--- config.mk ---
export PLATFORM = ihp-sg13g2
export DESIGN_NAME = snake_dir_ctrl_flat
export DESIGN_NICKNAME = d
export VERILOG_FILES = /design/src/rtl/snake_dir_if.sv /design/src/rtl/snake_dir_ctrl.sv /design/src/flat_wrapper.sv
export SDC_FILE = /design/constraint.sdc
export NUM_CORES = 1
export LEC_CHECK = 0
export ABC_AREA = 1
export BUFFER_PORTS_ARGS = -buffer_cell sg13g2_buf_2
export CELL_PAD_IN_SITES_DETAIL_PLACEMENT = 0
export CELL_PAD_IN_SITES_GLOBAL_PLACEMENT = 1
export CORE_AREA = 20 20 133 136
export CTS_CLUSTER_SIZE = 6
export DETAILED_ROUTE_END_ITERATION = 8
export DIE_AREA = 0 0 153 156
export HOLD_SLACK_MARGIN = 0.05
export PLACE_DENSITY = 0.64
export RECOVER_POWER = 50
export SYNTH_ARGS = -nofsm -noshare
export SYNTH_HDL_FRONTEND = slang
export SYNTH_SLANG_ARGS = --single-unit
--- constraint.sdc ---
create_clock -name I_clk -period 1.4 [get_ports I_clk]
set_input_delay 0.28 -clock I_clk [delete_from_list [all_inputs] [get_ports I_clk]]
set_output_delay 0.28 -clock I_clk [all_outputs]
set_load 0.01 [all_outputs]
--- src/rtl/snake_dir_if.sv ---
// Signal bundle between the snake game logic and snake_dir_ctrl.
// master = game side (drives buttons and events), slave = snake_dir_ctrl.
interface snake_dir_if;
  // No valid/ready backpressure: I_eat, I_game_over, O_step and O_restart are
  // single-cycle strobes that count as taken in the cycle they are high; buttons are levels.
  logic       I_button_u;
  logic       I_button_d;
  logic       I_button_l;
  logic       I_button_r;
  logic       I_eat;
  logic       I_game_over;
  logic [1:0] O_dir;
  logic       O_step;
  logic       O_running;
  logic       O_restart;
  logic [1:0] dbg_state;

  modport master (
    output I_button_u, I_button_d, I_button_l, I_button_r, I_eat, I_game_over,
    input  O_dir, O_step, O_running, O_restart, dbg_state
  );

  modport slave (
    input  I_button_u, I_button_d, I_button_l, I_button_r, I_eat, I_game_over,
    output O_dir, O_step, O_running, O_restart, dbg_state
  );
endinterface

--- src/rtl/snake_dir_ctrl.sv ---
// Snake direction/pacing controller: press edge detect, reversal reject, step strobe, game FSM.
// Optional speed-up on food is enabled by defining SNAKE_SPEEDUP_EN.
module snake_dir_ctrl #(
  parameter int unsigned STEP_DIV = 5_000_000,
  parameter int unsigned STEP_MIN = 1_500_000,
  parameter int unsigned STEP_DEC = 250_000
) (
  input  logic       I_clk,
  input  logic       I_rst_n,
  snake_dir_if.slave bus
);

  typedef enum logic [1:0] {
    ST_IDLE = 2'd0,
    ST_RUN  = 2'd1,
    ST_OVER = 2'd2
  } state_t;

  localparam logic [31:0] DIV_W = 32'(STEP_DIV);
  localparam logic [31:0] MIN_W = 32'(STEP_MIN);
  localparam logic [31:0] DEC_W = 32'(STEP_DEC);
  localparam logic [1:0]  DIR_R = 2'd3;

  state_t      state_q, state_d;
  logic [3:0]  btn_q, btn_qq, rise;
  logic        press;
  logic [1:0]  press_code;
  logic [1:0]  dir_q, dir_d, pend_q, pend_d;
  logic [31:0] cnt_q, cnt_d, period_q, period_d;
  logic        armed_q, armed_d;
  logic        step_q, step_d, restart_q, restart_d;
  logic        wrap;

`ifdef SNAKE_SPEEDUP_EN
  logic [31:0] next_q, next_d;
`else
  logic unused_cfg;
  assign unused_cfg = ^{bus.I_eat, MIN_W, DEC_W};
`endif

  // Bit index equals the direction code, so the priority chain below is U > D > L > R.
  assign rise  = btn_q & ~btn_qq;
  assign press = |rise;

  always_comb begin
    press_code = DIR_R;
    if (rise[0])      press_code = 2'd0;
    else if (rise[1]) press_code = 2'd1;
    else if (rise[2]) press_code = 2'd2;
  end

  assign wrap = armed_q && (cnt_q == period_q - 32'd1);

  always_comb begin
    state_d   = state_q;
    dir_d     = dir_q;
    pend_d    = pend_q;
    cnt_d     = cnt_q;
    period_d  = period_q;
    armed_d   = armed_q;
    step_d    = 1'b0;
    restart_d = 1'b0;
`ifdef SNAKE_SPEEDUP_EN
    next_d    = next_q;
`endif
    unique case (state_q)
      ST_IDLE: begin
        if (press) begin
          dir_d   = press_code;
          pend_d  = press_code;
          cnt_d   = '0;
          armed_d = 1'b0;
          state_d = ST_RUN;
        end
      end
      ST_RUN: begin
        if (press && (press_code != (dir_q ^ 2'b01))) pend_d = press_code;
`ifdef SNAKE_SPEEDUP_EN
        if (bus.I_eat) next_d = ((next_q - MIN_W) >= DEC_W) ? (next_q - DEC_W) : MIN_W;
`endif
        // The first RUN cycle only arms the counter, putting the first step STEP_DIV+1 out.
        if (bus.I_game_over) begin
          state_d = ST_OVER;
          cnt_d   = '0;
          armed_d = 1'b0;
        end else if (!armed_q) begin
          armed_d = 1'b1;
        end else if (wrap) begin
          cnt_d  = '0;
          step_d = 1'b1;
          dir_d  = pend_q;
`ifdef SNAKE_SPEEDUP_EN
          period_d = next_d;
`endif
        end else begin
          cnt_d = cnt_q + 32'd1;
        end
      end
      ST_OVER: begin
        if (press) begin
          restart_d = 1'b1;
          dir_d     = DIR_R;
          pend_d    = DIR_R;
          period_d  = DIV_W;
`ifdef SNAKE_SPEEDUP_EN
          next_d    = DIV_W;
`endif
          state_d   = ST_IDLE;
        end
      end
      default: state_d = ST_IDLE;
    endcase
  end

  always_ff @(posedge I_clk or negedge I_rst_n) begin
    if (!I_rst_n) begin
      state_q   <= ST_IDLE;
      btn_q     <= '0;
      btn_qq    <= '0;
      dir_q     <= DIR_R;
      pend_q    <= DIR_R;
      cnt_q     <= '0;
      period_q  <= DIV_W;
      armed_q   <= 1'b0;
      step_q    <= 1'b0;
      restart_q <= 1'b0;
`ifdef SNAKE_SPEEDUP_EN
      next_q    <= DIV_W;
`endif
    end else begin
      state_q   <= state_d;
      btn_q     <= {bus.I_button_r, bus.I_button_l, bus.I_button_d, bus.I_button_u};
      btn_qq    <= btn_q;
      dir_q     <= dir_d;
      pend_q    <= pend_d;
      cnt_q     <= cnt_d;
      period_q  <= period_d;
      armed_q   <= armed_d;
      step_q    <= step_d;
      restart_q <= restart_d;
`ifdef SNAKE_SPEEDUP_EN
      next_q    <= next_d;
`endif
    end
  end

  assign bus.O_dir     = dir_q;
  assign bus.O_step    = step_q;
  assign bus.O_running = (state_q == ST_RUN);
  assign bus.O_restart = restart_q;
  assign bus.dbg_state = state_q;

endmodule

--- src/flat_wrapper.sv ---
// flat-port wrapper written by rule: the top's interface ports become plain ports
module snake_dir_ctrl_flat 
#(
  parameter int unsigned STEP_DIV = 5_000_000,
  parameter int unsigned STEP_MIN = 1_500_000,
  parameter int unsigned STEP_DEC = 250_000
)
  (I_clk, I_rst_n, bus_I_button_u, bus_I_button_d, bus_I_button_l, bus_I_button_r, bus_I_eat, bus_I_game_over, bus_O_dir, bus_O_step, bus_O_running, bus_O_restart, bus_dbg_state);
  snake_dir_if bus_i ();
  input  logic I_clk;
  input  logic I_rst_n;
  input wire logic [$bits(bus_i.I_button_u)-1:0] bus_I_button_u;
  input wire logic [$bits(bus_i.I_button_d)-1:0] bus_I_button_d;
  input wire logic [$bits(bus_i.I_button_l)-1:0] bus_I_button_l;
  input wire logic [$bits(bus_i.I_button_r)-1:0] bus_I_button_r;
  input wire logic [$bits(bus_i.I_eat)-1:0] bus_I_eat;
  input wire logic [$bits(bus_i.I_game_over)-1:0] bus_I_game_over;
  output wire logic [$bits(bus_i.O_dir)-1:0] bus_O_dir;
  output wire logic [$bits(bus_i.O_step)-1:0] bus_O_step;
  output wire logic [$bits(bus_i.O_running)-1:0] bus_O_running;
  output wire logic [$bits(bus_i.O_restart)-1:0] bus_O_restart;
  output wire logic [$bits(bus_i.dbg_state)-1:0] bus_dbg_state;
  assign bus_i.I_button_u = bus_I_button_u;
  assign bus_i.I_button_d = bus_I_button_d;
  assign bus_i.I_button_l = bus_I_button_l;
  assign bus_i.I_button_r = bus_I_button_r;
  assign bus_i.I_eat = bus_I_eat;
  assign bus_i.I_game_over = bus_I_game_over;
  assign bus_O_dir = bus_i.O_dir;
  assign bus_O_step = bus_i.O_step;
  assign bus_O_running = bus_i.O_running;
  assign bus_O_restart = bus_i.O_restart;
  assign bus_dbg_state = bus_i.dbg_state;
  snake_dir_ctrl #(.STEP_DIV(STEP_DIV), .STEP_MIN(STEP_MIN), .STEP_DEC(STEP_DEC)) u_core (.I_clk(I_clk), .I_rst_n(I_rst_n), .bus(bus_i));
endmodule
Yosys cells after proc, flatten, opt, wreduce, memory -nomap -nowiden
Index checks and enable logic that the tools add are counted.
- bits of input ports: 8
- output and inout bits: 7
- register bits: 49
- $add $sub $neg: 1
- reduce and logical (&&, ||, !) cells: 11
- muxes and demuxes: 29
- bitwise logic cells: 3
- equal/unequal tests: 12
- operators with widths (cell ; count):
    2-to-1 mux 32 bit ; 4
    case mux 32 bit (2 select lines) ; 1
    adder 32 x 1 -> 32 bit, second input constant ; 1
    == test 32 x 23 -> 1 bit, second input constant ; 1
    2-to-1 mux 2 bit ; 11
    case mux 2 bit (3 select lines) ; 3
    != test 2 x 1 -> 1 bit, second input constant ; 5
    2-to-1 mux 1 bit ; 9
    AND reduction 3 bit ; 2
    AND reduction 6 bit ; 1
    bitwise AND 4 bit ; 1
    != test 2 bit, second input constant ; 2
    NOT 4 bit ; 1
    AND reduction 4 bit ; 1
    OR reduction 4 bit ; 1
    != test 3 x 2 -> 1 bit, second input constant ; 1
    nonzero test 3 bit ; 1
    == test 2 x 1 -> 1 bit, second input constant ; 1
    == test 2 bit, second input constant ; 1
    logical AND 1 bit ; 2
    logical NOT 2 bit ; 1
    != test 2 bit ; 1
    case mux 1 bit (2 select lines) ; 1
    AND reduction 2 bit ; 1
    2 further kinds ; 2

Longest topological paths before layout
Gate-level depths: netlist (run 1).
- depth in word-level cells: 9
- gate-level depth with buffers: 13
- depth with buffers taken out: 13

Worst setup path after synthesis (run 1)
No wires, ideal clock.
- path type: register -> register
- start point: register u_core.state_q[1] (netlist: u_core.bus.dbg_state[1])
- end point: register u_core.cnt_q[17]
- required time: 1281 ps
- buffers on the path: 1
- setup time: 119 ps
- path slack: -34 ps
- clock period less this slack: 1434 ps
- stages on the path, launching flop included: 13
- data arrival time: 1315 ps
- cells stage by stage: dfrbpq_1 > inv_2 > nand2_2 > nor2_1 > nand2_1 > nand3_1 > buf_4 > nor3_2 > nand4_1 > nor3_2 > nand3_1 > nand2_1 > nor2b_2
- word-level cells in the longest chain between the ends: 3
- elaborated cells between the ends (all ways): 7
- those cells by class: 3 x eq/ne; 1 x mux; 3 x reduce/logical
- RTL lines (what ; RTL line ; source):
    from (decl) ; snake_dir_ctrl.sv:24 ; state_t state_q, state_d;
    from (signal assigned) ; snake_dir_ctrl.sv:131 ; state_q <= state_d;
    == test 2 x 1 -> 1 bit or logical NOT 2 bit (tied branches) ; snake_dir_ctrl.sv:66 ; unique case (state_q)
    != test 3 x 2 -> 1 bit (no line), or another cell as far along ; n/a ;
    AND reduction 3 bit (no line) ; n/a ;
    to (signal assigned) ; snake_dir_ctrl.sv:136 ; cnt_q <= cnt_d;
    to (decl) ; snake_dir_ctrl.sv:29 ; logic [31:0] cnt_q, cnt_d, period_q, period_d;
Several ways; a longest one is shown, not always the timed one.
A chain may end at the register's enable or synchronous reset.

Worst setup path after layout (run 1)
- start point: register u_core.cnt_q[16]
- end point: register u_core.cnt_q[27]
- word-level cells in the longest chain between the ends: 6
- elaborated cells between the ends (all ways): 7
- those cells by class: 1 x add/sub; 1 x eq/ne; 4 x mux; 1 x reduce/logical
- RTL lines (what ; RTL line ; source):
    branches (longest 2 deep; another with adder 32 x 1 -> 32 bit) ; n/a ;
    2-to-1 mux 32 bit (*) ; snake_dir_ctrl.sv:88 ; end else if (wrap) begin
    2-to-1 mux 32 bit (*) ; snake_dir_ctrl.sv:86 ; end else if (!armed_q) begin
    2-to-1 mux 32 bit (*) ; snake_dir_ctrl.sv:82 ; if (bus.I_game_over) begin
    case mux 32 bit (2 select lines) (*) ; snake_dir_ctrl.sv:66 ;
Every way passes the cells marked *. The select of a mux whose other input is x is not followed.

==> key figures, run 1 <==
Outcome
  – Status: complete, but fails checks
  – Failing checks: negative setup slack

Setup path
  – Startpoint Class: flop
  – Req. time, crit path: 1520 ps
  – CP max FO: 6
  – CP Cell Sequence: inv_2 -> nor4_2 -> nand4_1 -> nor3_2 -> nand3_1 -> nor2_2 -> inv_2 -> nor2_2 -> nand3_1 -> a21oi_1
  – Delay-heaviest family, CP: simple AND/OR/NAND/NOR gates
  – Crit-path slowest cell: dfrbpq_1
  – CP arrival: 1570 ps
  – CP Class: reg -> reg
  – Bufs and invs on worst path: 2
  – Slowest Stage Delay on Critical Path: 190 ps
  – Critical Path Sink Type: flop

Timing
  – Max-fanout violation count: 0
  – Slew HR: 90.45%
  – Clock Skews: 6.000 ps
  – Max-slew violations: 0
  – Final worst path period need: 1452 ps
  – Worst slew pin tran: 239.5 ps
  – Fmax: 0.6887 GHz
  – Period utilisation layout: 103.7%
  – Setup violators final: 8
  – Hold Violations, Final: 0
  – RSZ-0062 raised after global routing: true
  – Setup slack after layout: -51.98 ps

Logic synthesis
  – Compound-cell area share of the yosys netlist: 6.600%
  – Post-synthesis sequential area ratio: 55.26%
  – Mapped Avg Cell Area: 15.46 µm²
  – Fraction of the mapped netlist area in simple logic gates: 30.41%
  – Mapped Area: 4344 µm²
  – Post-synthesis mux area share: 0.4177%
  – Synth warn: 1
  – XOR/XNOR Fraction of Synth Area: 0.6683%
  – Largest family of logic cells by synthesized area: simple AND/OR/NAND/NOR gates
  – Netlist cell types: 25
  – Synth Instances: 281
  – Seq cells post-synth: 49
  – Synth Net Count: 289

CTS
  – Clock root buffer: buf_4
  – Worst-path clk slew: 50 ps
  – Clk Latency, worst-skew pair: 240 ps
  – CTS buffer count: 9
  – CTS tree: built
  – Num Clock Sinks: 49
  – Clock Path Buffers: 2
  – CTS H-tree lvls: 3
  – Hold Buf Count CTS: 0

Detailed routing
  – Routed WL: 8088 µm
  – DRT iter0 DRCs: 88
  – Vias: 2,164
  – # DRC: 0
  – Pre-antenna DRT Iters: 4
  – Antenna Violating Nets Remaining: 0
  – Vias per Instance: 5.592
  – WL/cell: 20.90 µm

Power and ir drop
  – Leak: 449.2 nW
  – Peak supply drop: 7.972 mV
  – Total power: 0.003411 W
  – Power Density: 644.5 nW/µm²

Floorplanning
  – Num ports: 15
  – Tapcell count: 0
  – Initial Util: 35.13%
  – Core area: 12,370 µm²
  – DIE HEIGHT: 156 µm
  – Rows: 29
  – Die Footprint: 23,870 µm²
  – Chip width: 153 µm

Global route
  – Largest net degree at the start of global routing: 9
  – Initial antenna violation count: 0
  – Total track usage: 4.848%
  – Global-route wire length before repair: 13,260 µm
  – Vias in the first global route: 2,257
  – Grt total ovfl: 0

Final layout
  – Filler cells: 822
  – Share of cells above drive strength 1: 17.05%
  – Commonest cells after routing, fill and taps aside: buf_1 (72), inv_1 (49), dfrbpq_1 (47)
  – Most common cell after layout, fill and taps aside: buf_1
  – Diode count: 0
  – Multi-input gate area: 1744 µm²
  – Register area: 2404 µm²
  – Area delta synth->final: 21.85%
  – Final Net Count: 390

Placed design
  – Hpwl dp: 6321 µm
  – Gpl congestion: 0.4663
  – Port buffer count: 13
  – Worst slack, placed: -93.09 ps

Job
  – Max-cap viol count: 0

Worst hold path
  – Hold Path Class: in -> reg
## through the flow
step | TNS, ps | hold WS [ps] | instances | area (µm²) | util [%]
detailed placement | -669.0 | 202.7 | 360 | 4950 | 40.03
global route | -2057 | 94.83 | 387 | 5293 | 42.80
global placement | -332.5 | 194.0 | 360 | 4950 | 40.03
floorplan | -3.641 | 192.4 | 281 | 4345 | -
finish | -185.2 | 130.7 | 387 | 5293 | 42.80
CTS | -236.3 | 111.3 | 385 | 5200 | 42.05
## layout make-up
cell class / count / area share [%]
inverters: 48 / 5.142
repair buffers: 92 / 13.30
multi-input cells: 182 / 32.94
clock buffers: 9 / 2.468
clock inverters: 7 / 0.7199
flip-flops and latches: 49 / 45.42
## path summary, 6_finish.rpt
| check | depth (start not counted) | start | end | slack, ps |
|---|---|---|---|---|
| worst min-delay path | 1 | bus_I_button_d | u_core.btn_q[1] | 130 |
| worst max register to register | 10 | u_core.cnt_q[16] | u_core.cnt_q[27] | -50 |
| max in group asynchronous | 3 | I_rst_n | u_core.cnt_q[7] | 570 |
| min in group asynchronous | 1 | I_rst_n | u_core.cnt_q[11] | 360 |
| worst max-delay path | 10 | u_core.cnt_q[16] | u_core.cnt_q[27] | -50 |
| worst min register to register | 0 | u_core.btn_q[0] | u_core.btn_qq[0] | 210 |
## layer usage
layer,track usage (%),vias to the layer above,wire length [µm]
Metal3,7.692,28,3545
Metal2,12.30,952,4411
Metal5,0,-,0
Metal4,0,0,131
Metal1,-,1184,-
## state kept, by name, indices dropped and copies added, names as in the netlist
signal,flops
u_core.btn_q,4
u_core.btn_qq,4
u_core.bus.O_dir,2
u_core.bus.O_restart,1
u_core.armed_q,1
u_core.pend_q,2
u_core.bus.O_step,1
u_core.bus.dbg_state,2
u_core.cnt_q,32
## kinds of logic after synthesis
logic type      count (synthesis)
simple gates                  148
xor+xnor                        2
mux                             1
flops                          49
buf+inv                        50
compound gates                 31
## power breakdown
group | total, W | internal, W | switching (W)
sequential | 0.00210 | 0.00206 | 0.0000409
combinational | 0.000734 | 0.000257 | 0.000477
clock | 0.000575 | 0.000252 | 0.000322
## cell usage after synthesis, drive strengths merged
cell	instances	area share (%)
mux2	1	0.42
dfrbpq	49	55
nor2	44	7.7
nand2	31	5.3
nand4	9	2.3
nor3	29	6.9
nand2b	2	0.54
inv	48	6.1
and3	3	0.88
buf	2	0.50
nor4	9	2.3
xnor2	2	0.67
and2	1	0.21
a221oi	1	0.33
a21oi	19	4.0
nand3	16	3.3
nor2b	4	1.0
o21ai	11	2.3
## repair_timing
item                                    in CTS  in global routing
gates resized for setup                      3                 20
pin swaps                                   10                 19
endpoints found under the setup margin      12                 24
setup buffers                                9                  5
Note: power is estimated with default switching activity, not from simulation.
==> run 2, diff against run 1 <==
--- a/config.mk
+++ b/config.mk
@@ -13,8 +13,9 @@
 export CTS_CLUSTER_SIZE = 6
 export DETAILED_ROUTE_END_ITERATION = 8
 export DIE_AREA = 0 0 153 156
+export GPL_ROUTABILITY_DRIVEN = 1
 export HOLD_SLACK_MARGIN = 0.05
-export PLACE_DENSITY = 0.64
+export PLACE_DENSITY_LB_ADDON = 0.1
 export RECOVER_POWER = 50
 export SYNTH_ARGS = -nofsm -noshare
 export SYNTH_HDL_FRONTEND = slang
==> key figures, run 2 (same netlist as run 1, synthesis figures left out) <==
Outcome
  – Status: complete, but fails checks
  – Failing checks: negative setup slack

Timing
  – Clock Skews: 8.074 ps
  – Max-fanout violation count: 0
  – Period utilisation layout: 104.9%
  – Setup slack after layout: -69.29 ps
  – Max-slew violations: 0
  – Setup violators final: 9
  – Final worst path period need: 1469 ps
  – Hold Violations, Final: 0
  – Worst slew pin tran: 239.7 ps
  – Slew HR: 90.44%
  – Fmax: 0.6806 GHz
  – RSZ-0062 raised after global routing: true

Placed design
  – Worst slack, placed: -82.06 ps
  – Port buffer count: 13
  – Gpl congestion: 0.4739
  – Hpwl dp: 6386 µm

Power and ir drop
  – Reg power frac: 60.0%
  – Part of the power in the clock network: 16.9%
  – Leak: 443.3 nW
  – Internal power: 0.002610 W
  – Total power: 0.003496 W
  – Net Sw Power: 0.0008852 W
  – Power Density: 640.8 nW/µm²
  – Switching part of the total power: 25.32%
  – Peak supply drop: 7.205 mV
  – Logic pwr share: 23.1%

Final layout
  – Register area: 2404 µm²
  – Share of cells above drive strength 1: 21.00%
  – Most flop-heavy register: u_core.cnt_q
  – Max reg flops: 32
  – Final Net Count: 403
  – Largest registers: u_core.cnt_q x32, u_core.btn_q x4, u_core.btn_qq x4
  – Diode count: 0
  – Area delta synth->final: 25.61%
  – Commonest cells after routing, fill and taps aside: buf_1 (83), inv_1 (50), dfrbpq_1 (47)
  – Multi-input gate area: 1802 µm²
  – Most common cell after layout, fill and taps aside: buf_1
  – Filler cells: 809

Setup path
  – CP arrival: 1590 ps
  – Crit-path most repeated cell: nor2_2
  – CP Class: reg -> reg
  – Crit-path slowest cell: dfrbpq_1
  – Delay-heaviest family, CP: simple AND/OR/NAND/NOR gates
  – CP max FO: 5
  – Worst Setup SP: u_core.cnt_q[2]
  – Bufs and invs on worst path: 1
  – Critical Path Sink Type: flop
  – Startpoint Class: flop
  – Reg-to-reg startpoint: u_core.cnt_q[2]
  – Req. time, crit path: 1520 ps
  – Slowest Stage Delay on Critical Path: 190 ps
  – CP Cell Sequence: nand3_1 -> nor3_2 -> nand2b_2 -> nor3_2 -> nand3_1 -> nor2_2 -> inv_2 -> nor2_2 -> and2_2 -> nor2_2 -> nor2_2

Floorplanning
  – DIE HEIGHT: 156 µm
  – Chip width: 153 µm
  – Core area: 12,370 µm²
  – Initial Util: 35.13%
  – Die Footprint: 23,870 µm²
  – Tapcell count: 0
  – Num ports: 15
  – Rows: 29

Detailed routing
  – # DRC: 0
  – Vias per Instance: 5.515
  – WL/cell: 21.48 µm
  – Pre-antenna DRT Iters: 4
  – Vias: 2,206
  – Antenna Violating Nets Remaining: 0
  – Routed WL: 8593 µm
  – DRT iter0 DRCs: 75

CTS
  – Clock Path Buffers: 2
  – CTS tree: built
  – Clk Latency, worst-skew pair: 240 ps
  – CTS buffer count: 9
  – Num Clock Sinks: 49
  – Clock root buffer: buf_4
  – Worst-path clk slew: 50 ps
  – CTS H-tree lvls: 3
  – Hold Buf Count CTS: 0

Global route
  – Global-route wire length before repair: 13,770 µm
  – Initial antenna violation count: 0
  – Total track usage: 5.099%
  – Vias in the first global route: 2,347
  – Grt total ovfl: 0
  – Largest net degree at the start of global routing: 9

Job
  – Max-cap viol count: 0

Worst hold path
  – Hold_sp: bus_I_button_r
  – Hold Path Class: in -> reg
[run 2: changes by cell type in the layout (fill, tap and decap cells not counted), moves of 2 or more]
cell	previous run	this run
inv_2	6	4
buf_1	72	83
nand2_2	3	12
a21oi_1	18	15
nand2_1	28	19
nor2_1	34	29
nor2_2	10	15
a21oi_2	1	4
[run 2: worst paths after layout]
check | endpoint | slack (ps) | depth (start not counted)
worst max-delay path | u_core.cnt_q[26] | -70 | 11
worst min-delay path | u_core.btn_q[3] | 130 | 1
worst max register to register | u_core.cnt_q[26] | -70 | 11
worst min register to register | u_core.btn_qq[1] | 210 | 0
max in group asynchronous | u_core.cnt_q[0] | 460 | 3
min in group asynchronous | u_core.cnt_q[23] | 380 | 1
[run 2: layout make-up]
type,count,area share [%]
clock buffers,9,2.394
clock inverters,7,0.6984
inverters,48,5.022
multi-input cells,182,33.02
flip-flops and latches,49,44.06
repair buffers,105,14.80
[run 2: timing repair]
item / CTS / global route
pin swaps: 11 / 8
endpoints found under the setup margin: 10 / 29
gates resized for setup: 11 / 32
gates cloned: 0 / 0
setup buffers: 20 / 16
[run 2: power by group through the flow]
| stage | clock network [W] | logic [W] | registers, W |
|---|---|---|---|
| floorplan | 0 | 0.000397 | 0.00213 |
| global placement | 0 | 0.000745 | 0.00213 |
| CTS | 0.000613 | 0.000780 | 0.00210 |
| finish | 0.000591 | 0.000807 | 0.00210 |
| global route | 0.000661 | 0.000916 | 0.00210 |
| detailed placement | 0 | 0.000744 | 0.00213 |
[run 2: metrics by stage]
step / cells / instance area (µm²) / TNS, ps / util, % / hold WS (ps)
2_1_floorplan: 281 / 4345 / -3.641 / - / 192.4
3_3_place_gp: 360 / 4966 / -403.8 / 40.16 / 196.8
3_5_place_dp: 360 / 4966 / -550.9 / 40.16 / 203.4
4_1_cts: 396 / 5334 / -476.5 / 43.14 / 111.1
5_1_grt: 400 / 5456 / -2377 / 44.12 / 97.42
6_report: 400 / 5456 / -330.7 / 44.12 / 130.9
[run 2: metal layers]
layer   GRT usage, %  vias to the layer above  wire length, µm
Metal5             0                        -                0
Metal4       0.01949                        0              172
Metal3         8.229                       26             3809
Metal2         12.73                      973             4611
Metal1             -                     1207                -
